`config.mk`:
```
export PLATFORM = asap7
export DESIGN_NAME = complex_stream_assembler_flat
export DESIGN_NICKNAME = d
export VERILOG_FILES = /design/src/rtl/complex_stream_assembler_if.sv /design/src/rtl/complex_stream_assembler.sv /design/src/flat_wrapper.sv
export SDC_FILE = /design/constraint.sdc
export NUM_CORES = 1
export LEC_CHECK = 0
export BUFFER_PORTS_ARGS = -buffer_cell BUFx2_ASAP7_75t_R
export CAP_MARGIN = 20
export CORE_ASPECT_RATIO = 1.1
export CORE_MARGIN = 2
export CORE_UTILIZATION = 59
export CORNER = BC
export DETAILED_ROUTE_END_ITERATION = 6
export PLACE_DENSITY = 0.87
export SLEW_MARGIN = 20
export SYNTH_ARGS = -nofsm -noshare
export SYNTH_HDL_FRONTEND = slang
export SYNTH_SLANG_ARGS = --single-unit
```
`constraint.sdc`:
```
# times in ps, capacitances in fF
create_clock -name clk -period 450 [get_ports clk]
set_clock_uncertainty 20 [all_clocks]
set_input_delay 45 -clock clk [delete_from_list [all_inputs] [get_ports clk]]
set_output_delay 45 -clock clk [all_outputs]
set_load 0.5 [all_outputs]
```
`src/rtl/complex_stream_assembler_if.sv`:
```
// complex_stream_assembler_if: half-word input stream and complex-word output stream
interface complex_stream_assembler_if #(parameter int CNT_W = 16);
  logic [31:0]      in_data;
  logic             in_valid;
  logic             in_ready;
  logic             in_last;
  logic             conj_en;
  logic [63:0]      out_data;
  logic             out_valid;
  logic             out_ready;
  logic             out_last;
  logic             frame_err;
  logic [CNT_W-1:0] word_count;
  modport master (
    output in_data, in_valid, in_last, conj_en, out_ready,
    input  in_ready, out_data, out_valid, out_last, frame_err, word_count
  );
  modport slave (
    input  in_data, in_valid, in_last, conj_en, out_ready,
    output in_ready, out_data, out_valid, out_last, frame_err, word_count
  );
endinterface

```
`src/rtl/complex_stream_assembler.sv`:
```
// complex_stream_assembler: pairs real/imag 32-bit halves into registered 64-bit complex words
module complex_stream_assembler #(
  parameter int CNT_W = 16
) (
  input logic clk,
  input logic reset,
  complex_stream_assembler_if.slave s
);
  typedef enum logic {S_REAL, S_IMAG} state_t;
  state_t           state_q, state_d;
  logic [31:0]      real_q, real_d;
  logic             conj_q, conj_d;
  logic [63:0]      out_data_q, out_data_d;
  logic             out_last_q, out_last_d;
  logic             out_valid_q, out_valid_d;
  logic             frame_err_q, frame_err_d;
  logic [CNT_W-1:0] count_q, count_d;
  logic             in_ready, beat, drain;
  always_comb begin
    in_ready    = state_q == S_REAL ? 1'b1 : !out_valid_q || s.out_ready;
    beat        = s.in_valid && in_ready;
    drain       = out_valid_q && s.out_ready;
    state_d     = state_q;
    real_d      = real_q;
    conj_d      = conj_q;
    out_data_d  = out_data_q;
    out_last_d  = out_last_q;
    out_valid_d = drain ? 1'b0 : out_valid_q;
    frame_err_d = 1'b0;
    count_d     = count_q + CNT_W'(drain);
    // a last marker on a real beat is a framing error: the beat is dropped
    if (beat && state_q == S_REAL) begin
      frame_err_d = s.in_last;
      if (!s.in_last) begin
        real_d  = s.in_data;
        conj_d  = s.conj_en;
        state_d = S_IMAG;
      end
    end
    if (beat && state_q == S_IMAG) begin
      out_data_d  = {real_q, s.in_data[31] ^ conj_q, s.in_data[30:0]};
      out_last_d  = s.in_last;
      out_valid_d = 1'b1;
      state_d     = S_REAL;
    end
  end
  always_ff @(posedge clk) begin
    if (reset) begin
      state_q     <= S_REAL;
      real_q      <= '0;
      conj_q      <= 1'b0;
      out_data_q  <= '0;
      out_last_q  <= 1'b0;
      out_valid_q <= 1'b0;
      frame_err_q <= 1'b0;
      count_q     <= '0;
    end else begin
      state_q     <= state_d;
      real_q      <= real_d;
      conj_q      <= conj_d;
      out_data_q  <= out_data_d;
      out_last_q  <= out_last_d;
      out_valid_q <= out_valid_d;
      frame_err_q <= frame_err_d;
      count_q     <= count_d;
    end
  end
  assign s.in_ready   = in_ready;
  assign s.out_data   = out_data_q;
  assign s.out_last   = out_last_q;
  assign s.out_valid  = out_valid_q;
  assign s.frame_err  = frame_err_q;
  assign s.word_count = count_q;
endmodule
```
`src/flat_wrapper.sv`:
```
// flat-port wrapper written by rule: the top's interface ports become plain ports
module complex_stream_assembler_flat 
#(
  parameter int CNT_W = 16
)
  (clk, reset, s_in_data, s_in_valid, s_in_last, s_conj_en, s_out_ready, s_in_ready, s_out_data, s_out_valid, s_out_last, s_frame_err, s_word_count);
  complex_stream_assembler_if #(.CNT_W(CNT_W)) s_i ();
  input logic clk;
  input logic reset;
  input wire logic [$bits(s_i.in_data)-1:0] s_in_data;
  input wire logic [$bits(s_i.in_valid)-1:0] s_in_valid;
  input wire logic [$bits(s_i.in_last)-1:0] s_in_last;
  input wire logic [$bits(s_i.conj_en)-1:0] s_conj_en;
  input wire logic [$bits(s_i.out_ready)-1:0] s_out_ready;
  output wire logic [$bits(s_i.in_ready)-1:0] s_in_ready;
  output wire logic [$bits(s_i.out_data)-1:0] s_out_data;
  output wire logic [$bits(s_i.out_valid)-1:0] s_out_valid;
  output wire logic [$bits(s_i.out_last)-1:0] s_out_last;
  output wire logic [$bits(s_i.frame_err)-1:0] s_frame_err;
  output wire logic [$bits(s_i.word_count)-1:0] s_word_count;
  assign s_i.in_data = s_in_data;
  assign s_i.in_valid = s_in_valid;
  assign s_i.in_last = s_in_last;
  assign s_i.conj_en = s_conj_en;
  assign s_i.out_ready = s_out_ready;
  assign s_in_ready = s_i.in_ready;
  assign s_out_data = s_i.out_data;
  assign s_out_valid = s_i.out_valid;
  assign s_out_last = s_i.out_last;
  assign s_frame_err = s_i.frame_err;
  assign s_word_count = s_i.word_count;
  complex_stream_assembler #(.CNT_W(CNT_W)) u_core (.clk(clk), .reset(reset), .s(s_i));
endmodule
```
`asap7_excerpts/config.mk`:
```
# Excerpt of asap7/config.mk
# A value set with ?= is a default, which the design's own settings replace.
export DONT_USE_CELLS          = *x1p*_ASAP7* *xp*_ASAP7*
export DONT_USE_CELLS          += SDF* ICG*
export MIN_ROUTING_LAYER       ?= M2
export MIN_CLK_ROUTING_LAYER   ?= M4
export MAX_ROUTING_LAYER       ?= M7
```
`asap7_excerpts/tech.lef`:
```
# Excerpt of asap7/lef/asap7_tech_1x_201209.lef
LAYER M2
  TYPE ROUTING ;
  DIRECTION HORIZONTAL ;
  WIDTH 0.018 ;
  PITCH 0.045 0.036 ;
END M2
LAYER M3
  TYPE ROUTING ;
  DIRECTION VERTICAL ;
  PITCH 0.036 ;
  WIDTH 0.018 ;
END M3
LAYER M4
  TYPE ROUTING ;
  DIRECTION HORIZONTAL ;
  PITCH 0.048 ;
  WIDTH 0.024 ;
END M4
LAYER M5
  TYPE ROUTING ;
  DIRECTION VERTICAL ;
  PITCH 0.048 ;
  WIDTH 0.024 ;
END M5
LAYER M6
  TYPE ROUTING ;
  DIRECTION HORIZONTAL ;
  PITCH 0.064 ;
  WIDTH 0.032 ;
END M6
LAYER M7
  TYPE ROUTING ;
  DIRECTION VERTICAL ;
  PITCH 0.064 ;
  WIDTH 0.032 ;
  TYPE ROUTING ;
  DIRECTION VERTICAL ;
END M7
# Excerpt of asap7/lef/asap7sc7p5t_28_R_1x_220121a.lef
SITE asap7sc7p5t
  CLASS CORE ;
  SIZE 0.054 BY 0.270 ;
END asap7sc7p5t
```
`asap7_excerpts/setRC.tcl`:
```
# Excerpt of asap7/setRC.tcl
# kohm/um and fF/um, for estimates until the routed wires are extracted.
set_layer_rc -layer M2 -resistance 4.62311E-02 -capacitance 1.84542E-01
set_layer_rc -layer M3 -resistance 3.63251E-02 -capacitance 1.53955E-01
set_layer_rc -layer M4 -resistance 2.03083E-02 -capacitance 1.89434E-01
set_layer_rc -layer M5 -resistance 1.93005E-02 -capacitance 1.71593E-01
set_layer_rc -layer M6 -resistance 1.18619E-02 -capacitance 1.76146E-01
set_layer_rc -layer M7 -resistance 1.25311E-02 -capacitance 1.47030E-01
set_wire_rc -signal -resistance 3.23151E-02 -capacitance 1.73323E-01
set_wire_rc -clock -resistance 5.13971E-02 -capacitance 1.44549E-01
```
`asap7_excerpts/cells.lib`:
```
/* Parts of the Liberty data used for synthesis and timing (excerpt, values as in the source).
   Cells: for some kinds of gate, the type with the most instances after synthesis (run 1). Some
   cells of the worst setup path after synthesis (run 1) are included. Some of that path's arcs have
   their delay table, with only the index points near the path's slews and loads. All files have the
   units and conditions of the first. Other cells, attributes and tables are omitted. */
/* asap7/lib/NLDM/asap7sc7p5t_INVBUF_RVT_FF_nldm_220122.lib.gz */
library (asap7sc7p5t_INVBUF_RVT_FF_nldm_211120) {
  delay_model : table_lookup;
  capacitive_load_unit (1,ff);
  leakage_power_unit : "1pW";
  time_unit : "1ps";
  voltage_unit : "1V";
  nom_temperature : 0;
  nom_voltage : 0.77;
  operating_conditions (PVT_0P77V_0C) {
    process : 1;
    temperature : 0;
    voltage : 0.77;
  }
  lu_table_template (delay_template_7x7_x1) {
    variable_1 : input_net_transition;
    variable_2 : total_output_net_capacitance;
  }
  cell (BUFx6f_ASAP7_75t_R) {
    area : 0.1458;
    pin (Y) {
      direction : output;
      function : "A";
      timing () {
        related_pin : "A";
        timing_sense : positive_unate;
        timing_type : combinational;
        cell_fall (delay_template_7x7_x1) {
          index_1 ("10, 20");
          index_2 ("5.76, 11.52");
          values ( \
            "14.9841, 17.745", \
            "18.0847, 20.795" \
          );
        }
      }
    }
    pin (A) {
      direction : input;
      capacitance : 1.33316;
    }
  }
  cell (INVx1_ASAP7_75t_R) {
    area : 0.04374;
    leakage_power () {
      value : 32.6162;
    }
    pin (Y) {
      direction : output;
      function : "!A";
    }
    pin (A) {
      direction : input;
      capacitance : 0.683716;
    }
  }
}
/* asap7/lib/NLDM/asap7sc7p5t_OA_RVT_FF_nldm_211120.lib.gz */
library (asap7sc7p5t_OA_RVT_FF_nldm_211120) {
  lu_table_template (delay_template_7x7_x1) {
    variable_1 : input_net_transition;
    variable_2 : total_output_net_capacitance;
  }
  cell (OA211x2_ASAP7_75t_R) {
    area : 0.11664;
    leakage_power () {
      value : 109.87;
    }
    pin (Y) {
      direction : output;
      function : "(A1 * B * C) + (A2 * B * C)";
    }
    pin (A1) {
      direction : input;
      capacitance : 0.541166;
    }
    pin (A2) {
      direction : input;
      capacitance : 0.570419;
    }
    pin (B) {
      direction : input;
      capacitance : 0.437017;
    }
    pin (C) {
      direction : input;
      capacitance : 0.447261;
    }
  }
  cell (OAI21x1_ASAP7_75t_R) {
    area : 0.11664;
    pin (Y) {
      direction : output;
      function : "(!A1 * !A2) + (!B)";
      timing () {
        related_pin : "A2";
        timing_sense : negative_unate;
        timing_type : combinational;
        cell_rise (delay_template_7x7_x1) {
          index_1 ("5, 10");
          index_2 ("0.72, 1.44, 2.88");
          values ( \
            "7.62249, 9.5004, 13.1941", \
            "8.79694, 10.7015, 14.4116" \
          );
        }
      }
    }
    pin (A1) {
      direction : input;
      capacitance : 1.23921;
    }
    pin (A2) {
      direction : input;
      capacitance : 1.07892;
    }
    pin (B) {
      direction : input;
      capacitance : 1.37889;
    }
  }
}
/* asap7/lib/NLDM/asap7sc7p5t_SIMPLE_RVT_FF_nldm_211120.lib.gz */
library (asap7sc7p5t_SIMPLE_RVT_FF_nldm_250407) {
  lu_table_template (delay_template_7x7) {
    variable_1 : input_net_transition;
    variable_2 : total_output_net_capacitance;
  }
  cell (AND3x2_ASAP7_75t_R) {
    area : 0.10206;
    pin (Y) {
      direction : output;
      function : "(A * B * C)";
      timing () {
        related_pin : "C";
        timing_sense : positive_unate;
        timing_type : combinational;
        cell_rise (delay_template_7x7) {
          index_1 ("5, 10, 20, 40");
          index_2 ("1.44, 2.88");
          values ( \
            "20.8595, 23.7911", \
            "21.5565, 24.4839", \
            "22.8341, 25.763", \
            "24.8464, 27.8319" \
          );
        }
      }
    }
    pin (A) {
      direction : input;
      capacitance : 0.654126;
    }
    pin (B) {
      direction : input;
      capacitance : 0.612335;
    }
    pin (C) {
      direction : input;
      capacitance : 0.645518;
    }
  }
  cell (NAND2x1_ASAP7_75t_R) {
    area : 0.08748;
    cell_leakage_power : 73.0228;
    leakage_power () {
      value : 73.0228;
    }
    pin (Y) {
      direction : output;
      function : "(!A) + (!B)";
    }
    pin (A) {
      direction : input;
      capacitance : 1.07898;
    }
    pin (B) {
      direction : input;
      capacitance : 1.08055;
    }
  }
  cell (OR2x2_ASAP7_75t_R) {
    area : 0.08748;
    pin (Y) {
      direction : output;
      function : "(A) + (B)";
      timing () {
        related_pin : "B";
        timing_sense : positive_unate;
        timing_type : combinational;
        cell_fall (delay_template_7x7) {
          index_1 ("10, 20, 40, 80");
          index_2 ("1.44, 2.88, 5.76");
          values ( \
            "17.7157, 20.1673, 24.2669", \
            "20.7449, 23.1828, 27.2918", \
            "25.3558, 27.8826, 32.067", \
            "31.7211, 34.3749, 38.662" \
          );
        }
      }
    }
    pin (A) {
      direction : input;
      capacitance : 0.574119;
    }
    pin (B) {
      direction : input;
      capacitance : 0.572042;
    }
  }
  cell (OR5x1_ASAP7_75t_R) {
    area : 0.11664;
    pin (Y) {
      direction : output;
      function : "(A) + (B) + (C) + (D) + (E)";
      timing () {
        related_pin : "E";
        timing_sense : positive_unate;
        timing_type : combinational;
        cell_fall (delay_template_7x7) {
          index_1 ("5, 10");
          index_2 ("0.72, 1.44");
          values ( \
            "31.5083, 34.6834", \
            "32.3439, 35.5111" \
          );
        }
      }
    }
    pin (A) {
      direction : input;
      capacitance : 0.56734;
    }
    pin (B) {
      direction : input;
      capacitance : 0.522478;
    }
    pin (C) {
      direction : input;
      capacitance : 0.520474;
    }
    pin (D) {
      direction : input;
      capacitance : 0.52088;
    }
    pin (E) {
      direction : input;
      capacitance : 0.561649;
    }
  }
}
/* asap7/lib/NLDM/asap7sc7p5t_SEQ_RVT_FF_nldm_220123.lib */
library (asap7sc7p5t_SEQ_RVT_FF_nldm_220123) {
  lu_table_template (delay_template_7x7) {
    variable_1 : input_net_transition;
    variable_2 : total_output_net_capacitance;
  }
  cell (DFFHQNx1_ASAP7_75t_R) {
    area : 0.2916;
    leakage_power () {
      value : 150.698;
    }
    pin (QN) {
      direction : output;
      function : "IQN";
      timing () {
        related_pin : "CLK";
        timing_sense : non_unate;
        timing_type : rising_edge;
        cell_fall (delay_template_7x7) {
          index_1 ("5, 10");
          index_2 ("1.44, 2.88");
          values ( \
            "35.789, 41.5655", \
            "37.3171, 43.095" \
          );
        }
      }
    }
    pin (CLK) {
      direction : input;
      capacitance : 0.52201;
    }
    pin (D) {
      direction : input;
      capacitance : 0.62135;
    }
    ff (IQN,IQNN) {
      clocked_on : "CLK";
      next_state : "!D";
    }
  }
}
```
== Word-level counts from Yosys, hierarchy flattened ==
Cells that the tools add are included.
Word-level totals
  bits in registers: 117
  output and inout port bits: 84
  word-level logic and storage cells: 26
Operators by class
  bitwise gates (word level): 4
  mux-type cells: 3
  reductions and logical operators: 10
  add/sub/neg operators: 1
Operators with widths (count)
  $add 16x1->16: 1
  $logic_and 1x1->1: 4
  $reduce_or 2->1: 2
  $mux 1: 3
  $not 1->1: 3
  $reduce_and 2->1: 1
  $reduce_bool 2->1: 1
  $logic_not 1->1: 1
  $logic_or 1x1->1: 1
  $xor 1x1->1: 1

== Longest topological paths before layout ==
Gate-level depths: netlist (run 1).
  word-level depth: 7
  gate-level depth with buffers: 7

== Worst setup path before layout (run 1) ==
No wires, ideal clock.
  path type: register to register
  from: register u_core.count_q[3] (netlist: u_core.s.word_count[3])
  to: register u_core.count_q[15] (netlist: u_core.s.word_count[15])
  library setup time: 15.2 ps
  cell stages (with the launch flop): 8
  arrival: 190.4 ps
  buffers on the path: 2
  required time: 414.8 ps
  slack: 224.4 ps
  path through: DFFHQNx1 OR2x2 OR5x1 BUFx3 OR5x1 BUFx6f OAI21x1 AND3x2
On the way
  longest elaborated chain between the ends: 1
RTL lines
  start, declared: RTL line complex_stream_assembler.sv:17  | logic [CNT_W-1:0] count_q, count_d;
  start signal, assigned: RTL line complex_stream_assembler.sv:65  | count_q <= count_d;
  $add 16x1->16: RTL line complex_stream_assembler.sv:30  | count_d = count_q + CNT_W'(drain);
No other way between the ends.
A chain may end at the register's enable or synchronous reset.

== Worst setup path after layout (run 1) ==
  from: register u_core.state_q
  to: register u_core.out_data_q[32] (netlist: u_core.s.out_data[32])
On the way
  longest elaborated chain between the ends: 3
RTL lines
  start, declared: RTL line complex_stream_assembler.sv:10  | state_t state_q, state_d;
  start signal, assigned: RTL line complex_stream_assembler.sv:58  | state_q <= state_d;
  $mux 1: RTL line complex_stream_assembler.sv:20  | in_ready = state_q == S_REAL ? 1'b1 : !out_valid_q || s.out_ready;
  $logic_and 1x1->1: RTL line complex_stream_assembler.sv:21  | beat = s.in_valid && in_ready;
  $logic_and 1x1->1 (*): RTL line complex_stream_assembler.sv:40  | if (beat && state_q == S_IMAG) begin
  end signal, assigned: RTL line complex_stream_assembler.sv:61  | out_data_q <= out_data_d;
  end, declared: RTL line complex_stream_assembler.sv:13  | logic [63:0] out_data_q, out_data_d;
Mark *: on every way between the ends. The rest lies on a longest branch, timed or not.

== The excerpt's cells in the synthesized netlist (run 1) ==
Cells by type
  DFFHQNx1: count 117, total area 34.117 sq um
  OA211x2: count 100, total area 11.664 sq um
  INVx1: count 87, total area 3.805 sq um
  NAND2x1: count 70, total area 6.124 sq um
  OR2x2: count 38, total area 3.324 sq um
  OAI21x1: count 5, total area 0.583 sq um
  OR5x1: count 3, total area 0.350 sq um
  AND3x2: count 3, total area 0.306 sq um
  BUFx6f: count 1, total area 0.146 sq um
  types not in the excerpt (16): count 73, total area 6.663 sq um
  all cells: count 497, total area 67.083 sq um

== Worst setup path after synthesis (run 1), arc by arc ==
No wires, ideal clock.
Launch
  path type: register to register
  launch clock arrival: 0.0 ps
Arc by arc
  DFFHQNx1: arc CLK to QN, transitions rise to fall, slew at the input 0.0 ps, fanout 3, output load 2.63 fF, arc delay 39.0 ps
  OR2x2: arc B to Y, transitions fall to fall, slew at the input 23.5 ps, fanout 1, output load 0.56 fF, arc delay 20.1 ps
  OR5x1: arc E to Y, transitions fall to fall, slew at the input 6.2 ps, fanout 1, output load 0.69 fF, arc delay 31.6 ps
  BUFx3: arc A to Y, transitions fall to fall, slew at the input 11.4 ps, fanout 9, output load 5.74 fF, arc delay 18.5 ps
  OR5x1: arc D to Y, transitions fall to fall, slew at the input 12.8 ps, fanout 1, output load 1.33 fF, arc delay 35.1 ps
  BUFx6f: arc A to Y, transitions fall to fall, slew at the input 14.9 ps, fanout 8, output load 7.45 fF, arc delay 17.3 ps
  OAI21x1: arc A2 to Y, transitions fall to rise, slew at the input 9.9 ps, fanout 1, output load 0.65 fF, arc delay 8.6 ps
  AND3x2: arc C to Y, transitions rise to rise, slew at the input 12.5 ps, fanout 1, output load 0.62 fF, arc delay 20.2 ps
End of the path
  arrival: 190.4 ps
  required time: 414.8 ps
  slack: 224.4 ps

==> flow_summary.ini, run 1 <==
[floorplan]
dieArea_um2 = 215
ioPinCount = 122
fp.dieW_um = 14.2
start_util = 0.615
rows = 40
core_area_um2 = 109
die_h_um = 15.2

[worst_setup_path]
crit_path_end_kind = flip-flop
worstRegToRegCells = 5
crit_top_cell = OA211x2
cp.required_ps = 482
crit_buf_inv = 2
rr_startpoint = u_core.state_q$_SDFFE_PP0P_
reg2reg_setup_slack_ps = 167
cp-start-kind = flip-flop
cpMaxStageDelayCell = OA211x2
crit_chain = INVx1 > OA211x2 > BUFx6f > NAND2x1 > OA211x2
critical_path_class = reg -> reg
critPathMaxStageDelay_ps = 80
crit_arrival_ps = 314
reg2reg_to = u_core.s.out_data[32]$_SDFFE_PP0P_
cp_top_family = compound AO/OA/AOI/OAI gates
critical_path_peak_fanout = 54

[power_and_ir_drop]
swShare = 0.214
p_sw_uw = 220
p_clk_frac = 0.473
power_frac_comb = 0.105
internal_power_uw = 808
cellLeakagePower_uw = 0.0593
power_density_mw_per_mm2 = 11800
ir_drop_mv = 7.41
seqPwrFrac = 0.422

[cts]
clock_latency_ps = 63
cts_buffers = 17
ctsRootBufferMaster = BUFx4
clock_path_buffers = 2
cts_setup_buffers = 0
cts_sinks = 117
cts_tree = done
htree_levels = 4
clkTransAtPathRegs_ps = 10

[global_route]
grt_use_m4 = 0.0496
grt_util_m2 = 0.160
grt_pass1_wl_mm = 2.31
grt_pass1_vias = 4724
grt_max_degree = 117
grt_busiest_layer = M3
track_usage = 0.0834
use_m3 = 0.171
gr-total-overflow = 0

[yosys]
async_reset_ff_frac = 0
yosys.cell_count.top_type = DFFHQNx1
synth.top_cell.area_share = 0.509
syn_inst = 497
syn_area_um2 = 67.1
yosysUniqueCellTypes = 25
ys_warn_count = 1
synth.yosys.seq_area_share = 0.509
synth.ff_latch_count = 117
synth.top_cells.by_count = 117 x DFFHQNx1, 100 x OA211x2, 87 x INVx1
synth_top_cells_by_area = DFFHQNx1 51%, OA211x2 17%, NAND2x1 9.1%
avgSynthCellArea_um2 = 0.135
synthesis.nets = 535
yosys_most_used_dff = DFFHQNx1
synth_top_area_cell = DFFHQNx1

[cells_and_area]
layout.cells.non_filler = 772
n_fill_cell = 477
seq_area_um2 = 34.1
finalNetCount = 717
area_growth_syn_to_layout_pct = 30.3
antenna_cells = 0
drive_gt1_frac = 0.562
multi_input_area_um2 = 26.5

[timing]
setup_viol = 0
relSlewSlack = 0.294
min_period_ps = 283
hold_violations = 0
rsz0062_at_grt = no
fmax_ghz = 3.54
fin_crit_sh = 0.628
fin_tns_setup_ps = 0
whs_ps = 5.73
drv_slew = 0
worst_pin_slew_ps = 226

[hold_path]
min_path_cells = 4
min_to = u_core.s.frame_err$_SDFF_PP0_
hold_path.class = in -> reg
min-delay-start = s_in_valid

[routing]
wire_per_inst_um = 1.91
num_vias = 5034
dr.pass1.iters = 4
totalWireLength_mm = 1.47
viasPerCell = 6.52
ant_nets = 0
drc = 0
drt_iter0_drc = 101

[place]
port_buffers = 121
hpwl_um = 940
dp.cells = 664
gp_congestion = 0.591

[flow_run]
max_cap_viol_count = 0

[outcome]
status = finished clean
[placed cells by master, fill, tap and decap left out, types with 2 or more instances in the layout]
master / instances
BUFx10: 16
OR3x1: 8
AND2x2: 7
XNOR2x2: 5
BUFx16f: 2
AO21x1: 2
OA211x2: 100
BUFx4f: 6
AND3x2: 3
OR5x1: 3
OAI21x1: 5
OR2x2: 38
BUFx12: 3
BUFx2: 196
AND3x1: 6
INVx1: 86
DFFHQNx1: 117
NAND2x1: 70
OR4x1: 2
INVx3: 4
[worst max path at each step]
stage / start / to / slack [ps] / cells past startpoint
2_1_floorplan: u_core.s.word_count[3]$_SDFF_PP0_ / u_core.s.word_count[15]$_SDFF_PP0_ / 224 / 7
3_3_place_gp: u_core.state_q$_SDFFE_PP0P_ / u_core.s.out_data[44]$_SDFFE_PP0P_ / 183 / 5
3_5_place_dp: u_core.state_q$_SDFFE_PP0P_ / u_core.s.out_data[44]$_SDFFE_PP0P_ / 178 / 5
4_1_cts: u_core.state_q$_SDFFE_PP0P_ / u_core.s.out_data[44]$_SDFFE_PP0P_ / 182 / 5
5_1_grt: u_core.state_q$_SDFFE_PP0P_ / u_core.s.out_data[40]$_SDFFE_PP0P_ / 166 / 5
6_report: u_core.state_q$_SDFFE_PP0P_ / u_core.s.out_data[32]$_SDFFE_PP0P_ / 167 / 5
[state kept, by name, indices dropped and copies added, names as in the netlist]
| register | count |
|---|---|
| u_core.s.out_last | 1 |
| u_core.conj_q | 1 |
| u_core.s.out_valid | 1 |
| u_core.state_q | 1 |
| u_core.s.frame_err | 1 |
| u_core.s.out_data | 64 |
| u_core.real_q | 32 |
| u_core.s.word_count | 16 |
[power by group through the flow]
stage / Sequential [µW] / Combinational, µW / Clock [µW]
2_1_floorplan: 445 / 62.0 / 0
3_3_place_gp: 445 / 89.9 / 0
3_5_place_dp: 445 / 90.9 / 0
4_1_cts: 435 / 106 / 488
5_1_grt: 435 / 113 / 502
6_report: 434 / 108 / 486
[worst min-delay path, cell delays in order]
cell and delay (ps):
BUFx2 11, BUFx2 15, AND4x1 12, BUFx2 13
[kinds of logic (layout without fill, tap and decap cells)]
kind of cell    count (synthesis)  in the layout  synth area share
simple gates                  143            143             0.191
xor+xnor                        7              7            0.0170
buf+inv                       122            317            0.0961
flops                         117            117             0.509
compound gates                108            108             0.188
[stage by stage]
stage	power (µW)	cell area, µm²	utilization	setup slack [ps]
after floorplan	507	67.1	-	224
after global placement	535	75.8	0.695	183
after detailed placement	536	75.8	0.695	178
after CTS	1030	86.7	0.795	182
after global routing	1050	87.4	0.801	166
final	1030	87.4	0.801	167
[timing repair]
action	in CTS	in global routing
resized for setup	0	0
endpoints found under the hold margin	37	0
hold buffers	74	0
[metal layers]
metal / routed length, µm / up-vias / share of wire
M1: - / 1987 / -
M2: 491 / 2580 / 0.33
M3: 731 / 376 / 0.50
M4: 187 / 91 / 0.13
M5: 64 / 0 / 0.043
M6: 0 / 0 / 0
M7: 0 / - / 0
[area by class of cell]
type | instances | share of cell area
repair buffers | 198 | 0.172
multi-input cells | 258 | 0.304
flip-flops and latches | 117 | 0.390
inverters | 87 | 0.0437
clock inverters | 4 | 0.00334
clock buffers | 28 | 0.0604
well taps | 80 | 0.0267
Note: power is estimated with default switching activity, not from simulation.
==> run 2: changes to the inputs <==
ABC_AREA = 1   (was unset)
CORE_UTILIZATION = 49   (was 59)
PLACE_DENSITY = 0.77   (was 0.87)
clock period = 245 ps   (was 450 ps; I/O delays follow)
==> flow_summary.ini, run 2 <==
[yosys]
avgSynthCellArea_um2 = 0.142
synth.ff_latch_count = 117
syn_inst = 487
async_reset_ff_frac = 0
synth_top_cells_by_area = DFFHQNx1 49%, AO22x2 11%, OA21x2 10%
yosys_most_used_dff = DFFHQNx1
synth.top_cells.by_count = 120 x INVx1, 117 x DFFHQNx1, 68 x OA21x2
syn_area_um2 = 69.1
yosys.cell_count.top_type = INVx1
synth.yosys.seq_area_share = 0.494
ys_warn_count = 1
synth.top_cell.area_share = 0.494
synth_top_area_cell = DFFHQNx1
synthesis.nets = 525
yosysUniqueCellTypes = 31

[floorplan]
fp.dieW_um = 15.3
ioPinCount = 122
core_area_um2 = 136
die_h_um = 16.5
start_util = 0.506
dieArea_um2 = 252
rows = 45

[cts]
cts_sinks = 117
cts_tree = done
ctsRootBufferMaster = BUFx4
cts_buffers = 17
clock_latency_ps = 61
htree_levels = 4
clock_path_buffers = 2
cts_setup_buffers = 0
clkTransAtPathRegs_ps = 10

[timing]
setup_ws_ps = 30.6
worst_pin_slew_ps = 123
min_period_ps = 214
setup_viol = 0
relSlewSlack = 0.616
hold_violations = 0
drv_slew = 0
fin_crit_sh = 0.875
fmax_ghz = 4.66
rsz0062_at_grt = no
whs_ps = 3.62
fin_tns_setup_ps = 0

[worst_setup_path]
crit_start = u_core.state_q$_SDFFE_PP0P_
crit_path_end_kind = flip-flop
rr_startpoint = u_core.state_q$_SDFFE_PP0P_
reg2reg_to = u_core.s.out_data[23]$_SDFFE_PP0P_
critical_path_class = reg -> reg
crit_arrival_ps = 249
critical_path_peak_fanout = 65
worstRegToRegCells = 4
cp.required_ps = 279
cp-start-kind = flip-flop
reg2reg_setup_slack_ps = 31

[routing]
wire_per_inst_um = 1.86
totalWireLength_mm = 1.59
num_vias = 5267
drt_iter0_drc = 98
dr.pass1.iters = 4
viasPerCell = 6.15
ant_nets = 0
drc = 0

[cells_and_area]
area_growth_syn_to_layout_pct = 36.4
antenna_cells = 0
final_util = 0.690
drive_gt1_frac = 0.591
final_common_cell = BUFx2
finalNetCount = 792
n_fill_cell = 613
final_cell_mix = 271 x BUFx2, 120 x INVx1, 117 x DFFHQNx1
largest_reg_flops = 64

[flow_run]
max_cap_viol_count = 0

[global_route]
grt_pass1_wl_mm = 2.50
gr-total-overflow = 0
grt_pass1_vias = 5052
grt_max_degree = 66
track_usage = 0.0783

[power_and_ir_drop]
ir_drop_mv = 12.2
power_density_mw_per_mm2 = 19700
total_power_uw = 1860
cellLeakagePower_uw = 0.0588

[hold_path]
min_path_cells = 6
min-delay-start = s_out_ready
hold_path.class = in -> reg
min_to = u_core.s.word_count[0]$_SDFF_PP0_

[place]
port_buffers = 121
hpwl_mm = 1.00
gp_congestion = 0.542
post-place-ws_ps = 52.2

[outcome]
status = finished clean
==> run 2: critical path, stage by stage (launching register included) <==
cell,delay (ps)
DFFHQNx1,45
NOR2x1,20
AND3x4,40
AO22x2,40
BUFx2,14
==> run 2: routing by layer <==
| metal | part of all wire | GRT usage | vias up | wire (µm) |
|---|---|---|---|---|
| M1 | - | - | 2089 | - |
| M3 | 0.49 | 0.161 | 288 | 782 |
| M6 | 0 | 0 | 0 | 0 |
| M4 | 0.087 | 0.0327 | 91 | 139 |
| M5 | 0.049 | 0.0314 | 0 | 78 |
| M7 | 0 | 0 | - | 0 |
| M2 | 0.37 | 0.156 | 2799 | 591 |
==> run 2: how the worst max path moves through the flow <==
stage	end
after global placement	u_core.s.out_data[59]$_SDFFE_PP0P_
after detailed placement	u_core.s.out_data[59]$_SDFFE_PP0P_
after floorplan	u_core.s.word_count[9]$_SDFF_PP0_
final	u_core.s.out_data[23]$_SDFFE_PP0P_
after CTS	s_in_ready
after global routing	s_in_ready
==> run 2: where the power goes <==
part	total [µW]	internal (µW)	switching, µW
Combinational	179	101	77.7
Clock	913	609	304
Sequential	767	759	8.43
Total	1860	1470	390
==> run 2: kinds of logic after synthesis <==
logic type | after synthesis | share of synthesized area
AO/OA/AOI/OAI | 150 | 0.262
flip-flops | 117 | 0.494
buffers and inverters | 153 | 0.132
XOR/XNOR | 2 | 0.00464
AND/OR/NAND/NOR | 65 | 0.108
==> run 2: what timing repair did <==
| item | in CTS | in global routing |
|---|---|---|
| hold endpoints to repair | 81 | 8 |
| resized for setup | 0 | 0 |
| hold buffers | 142 | 7 |
==> run 2: metrics by stage <==
step	std cells	cell area, µm²
6_report	857	94.2
5_1_grt	857	94.2
4_1_cts	850	93.7
3_5_place_dp	676	77.6
3_3_place_gp	676	77.6
2_1_floorplan	487	69.1
==> run 2: final cells by class <==
class	count	area, µm²	area share
inverters	127	5.76	0.0612
clock inverters	3	0.248	0.00263
multi-input cells	217	25.9	0.275
flip-flops and latches	117	34.1	0.362
repair buffers	274	20.1	0.214
well taps	90	2.62	0.0279
clock buffers	29	5.42	0.0576
==> run 3: changes to the inputs <==
CORE_UTILIZATION = 55   (was 49)
PLACE_DENSITY = 0.82   (was 0.77)
clock period = 200 ps   (was 245 ps; I/O delays follow)
==> flow_summary.ini, run 3 (synthesis gave the netlist of run 2 again) <==
[worst_setup_path]
critical_path_class = reg -> reg
critical_path_peak_fanout = 31
reg2reg_setup_slack_ps = 3
crit_start = u_core.state_q$_SDFFE_PP0P_
crit_path_end_kind = flip-flop
crit_buf_inv = 2
critPathMaxStageDelay_ps = 45
crit_cells = 5
cp.required_ps = 231
crit_end = u_core.s.out_data[20]$_SDFFE_PP0P_
worstRegToRegCells = 5
cpMaxStageDelayCell = DFFHQNx1
reg2reg_to = u_core.s.out_data[20]$_SDFFE_PP0P_
crit_arrival_ps = 227
cp_top_family = flip-flops
rr_startpoint = u_core.state_q$_SDFFE_PP0P_
cp-start-kind = flip-flop
crit_chain = NOR2x1 > AOI21x1 > BUFx3 > AO22x2 > BUFx2

[cts]
ctsRootBufferMaster = BUFx4
clock_path_buffers = 2
cts_sinks = 117
htree_levels = 4
clock_latency_ps = 62
cts_tree = done
cts_buffers = 17
clkTransAtPathRegs_ps = 11

[power_and_ir_drop]
power_density_mw_per_mm2 = 24700
cellLeakagePower_uw = 0.0611
total_power_uw = 2380
ir_drop_mv = 18.3

[timing]
worst_pin_slew_ps = 77.0
drv_slew = 0
hold_violations = 0
rsz0062_at_grt = no
fin_tns_setup_ps = 0
fin_crit_sh = 0.984
fmax_ghz = 5.08
setup_viol = 0
min_period_ps = 197
relSlewSlack = 0.759

[cells_and_area]
final_cell_mix = 287 x BUFx2, 119 x INVx1, 117 x DFFHQNx1
layout.cells.non_filler = 874
largest_reg_flops = 64
drive_gt1_frac = 0.604
n_fill_cell = 477
finalNetCount = 815
area_growth_syn_to_layout_pct = 39.8
antenna_cells = 0
final_common_cell = BUFx2

[floorplan]
die_h_um = 15.8
core_area_um2 = 120
fp.dieW_um = 14.7
ioPinCount = 122
dieArea_um2 = 231
rows = 42
start_util = 0.575

[routing]
wire_per_inst_um = 1.95
drt_iter0_drc = 129
dr.pass1.iters = 3
viasPerCell = 6.23
ant_nets = 0
num_vias = 5448
totalWireLength_mm = 1.70
drc = 0

[place]
hpwl_mm = 1.03
dp.cells = 677
gp_congestion = 0.559
port_buffers = 121

[global_route]
track_usage = 0.0856
grt_busiest_layer = M3
grt_max_degree = 36
gr-total-overflow = 0
grt_pass1_wl_mm = 2.56
grt_util_m2 = 0.165
grt_use_m4 = 0.0367
grt_pass1_vias = 5249
use_m3 = 0.184

[flow_run]
max_cap_viol_count = 0

[outcome]
status = finished clean

[hold_path]
hold_path.class = in -> reg
-- run 3: cell type report --
cell class	count	area, µm²	area share
clock inverter	6	0.539	0.00559
clock buffer	26	5.64	0.0585
multi-input combinational	217	25.9	0.268
sequential	117	34.1	0.353
timing repair buffer	297	22.1	0.229
tap	84	2.45	0.0254
inverter	127	5.77	0.0598
-- run 3: report_power, final --
group          internal, µW  total [µW]  switching (µW)
clock                   814        1210             399
sequential              929         940            10.7
combinational           130         230            99.8
total                  1870        2380             510
-- run 3: worst reg2reg max path: stages (launching register included) --
cell	delay, ps
DFFHQNx1	45
NOR2x1	20
AOI21x1	15
BUFx3	27
AO22x2	48
BUFx2	13
-- run 3: per-stage QoR --
stage	cell area (µm²)	utilization	hold WS (ps)	worst slack, ps
floorplan	69.1	-	0.693	26.3
CTS	94.9	0.791	-33.4	3.57
detailed placement	78.3	0.652	15.6	15.2
finish	96.5	0.804	0.738	3.14
global placement	78.3	0.652	15.4	17.0
global route	96.5	0.804	-0.138	1.14
-- run 3: repair_timing --
action | 4_1_cts | 5_1_grt
hold endpoints to repair | 85 | 35
hold buffers | 143 | 21
resized for setup | 0 | 2
setup buffers | 1 | 0
endpoints found under the setup margin | 1 | 2
-- run 3: worst min-delay path by stage --
| stage | slack [ps] | from | end | cells past startpoint |
|---|---|---|---|---|
| 2_1_floorplan | 0.7 | s_in_last | u_core.s.frame_err$_SDFF_PP0_ | 1 |
| 3_3_place_gp | 15 | s_in_valid | u_core.s.frame_err$_SDFF_PP0_ | 2 |
| 3_5_place_dp | 16 | s_in_data[29] | u_core.s.out_data[29]$_SDFFE_PP0P_ | 2 |
| 4_1_cts | -33 | s_in_data[31] | u_core.real_q[31]$_SDFFE_PP0P_ | 3 |
| 5_1_grt | -0.1 | s_in_data[15] | u_core.s.out_data[15]$_SDFFE_PP0P_ | 6 |
| 6_report | 0.7 | s_in_data[10] | u_core.s.out_data[10]$_SDFFE_PP0P_ | 6 |
-- run 3: routing by layer --
layer	wire length (µm)	vias up
M7	0	-
M6	0	0
M5	82	0
M4	155	87
M3	880	327
M2	585	2899
M1	-	2135
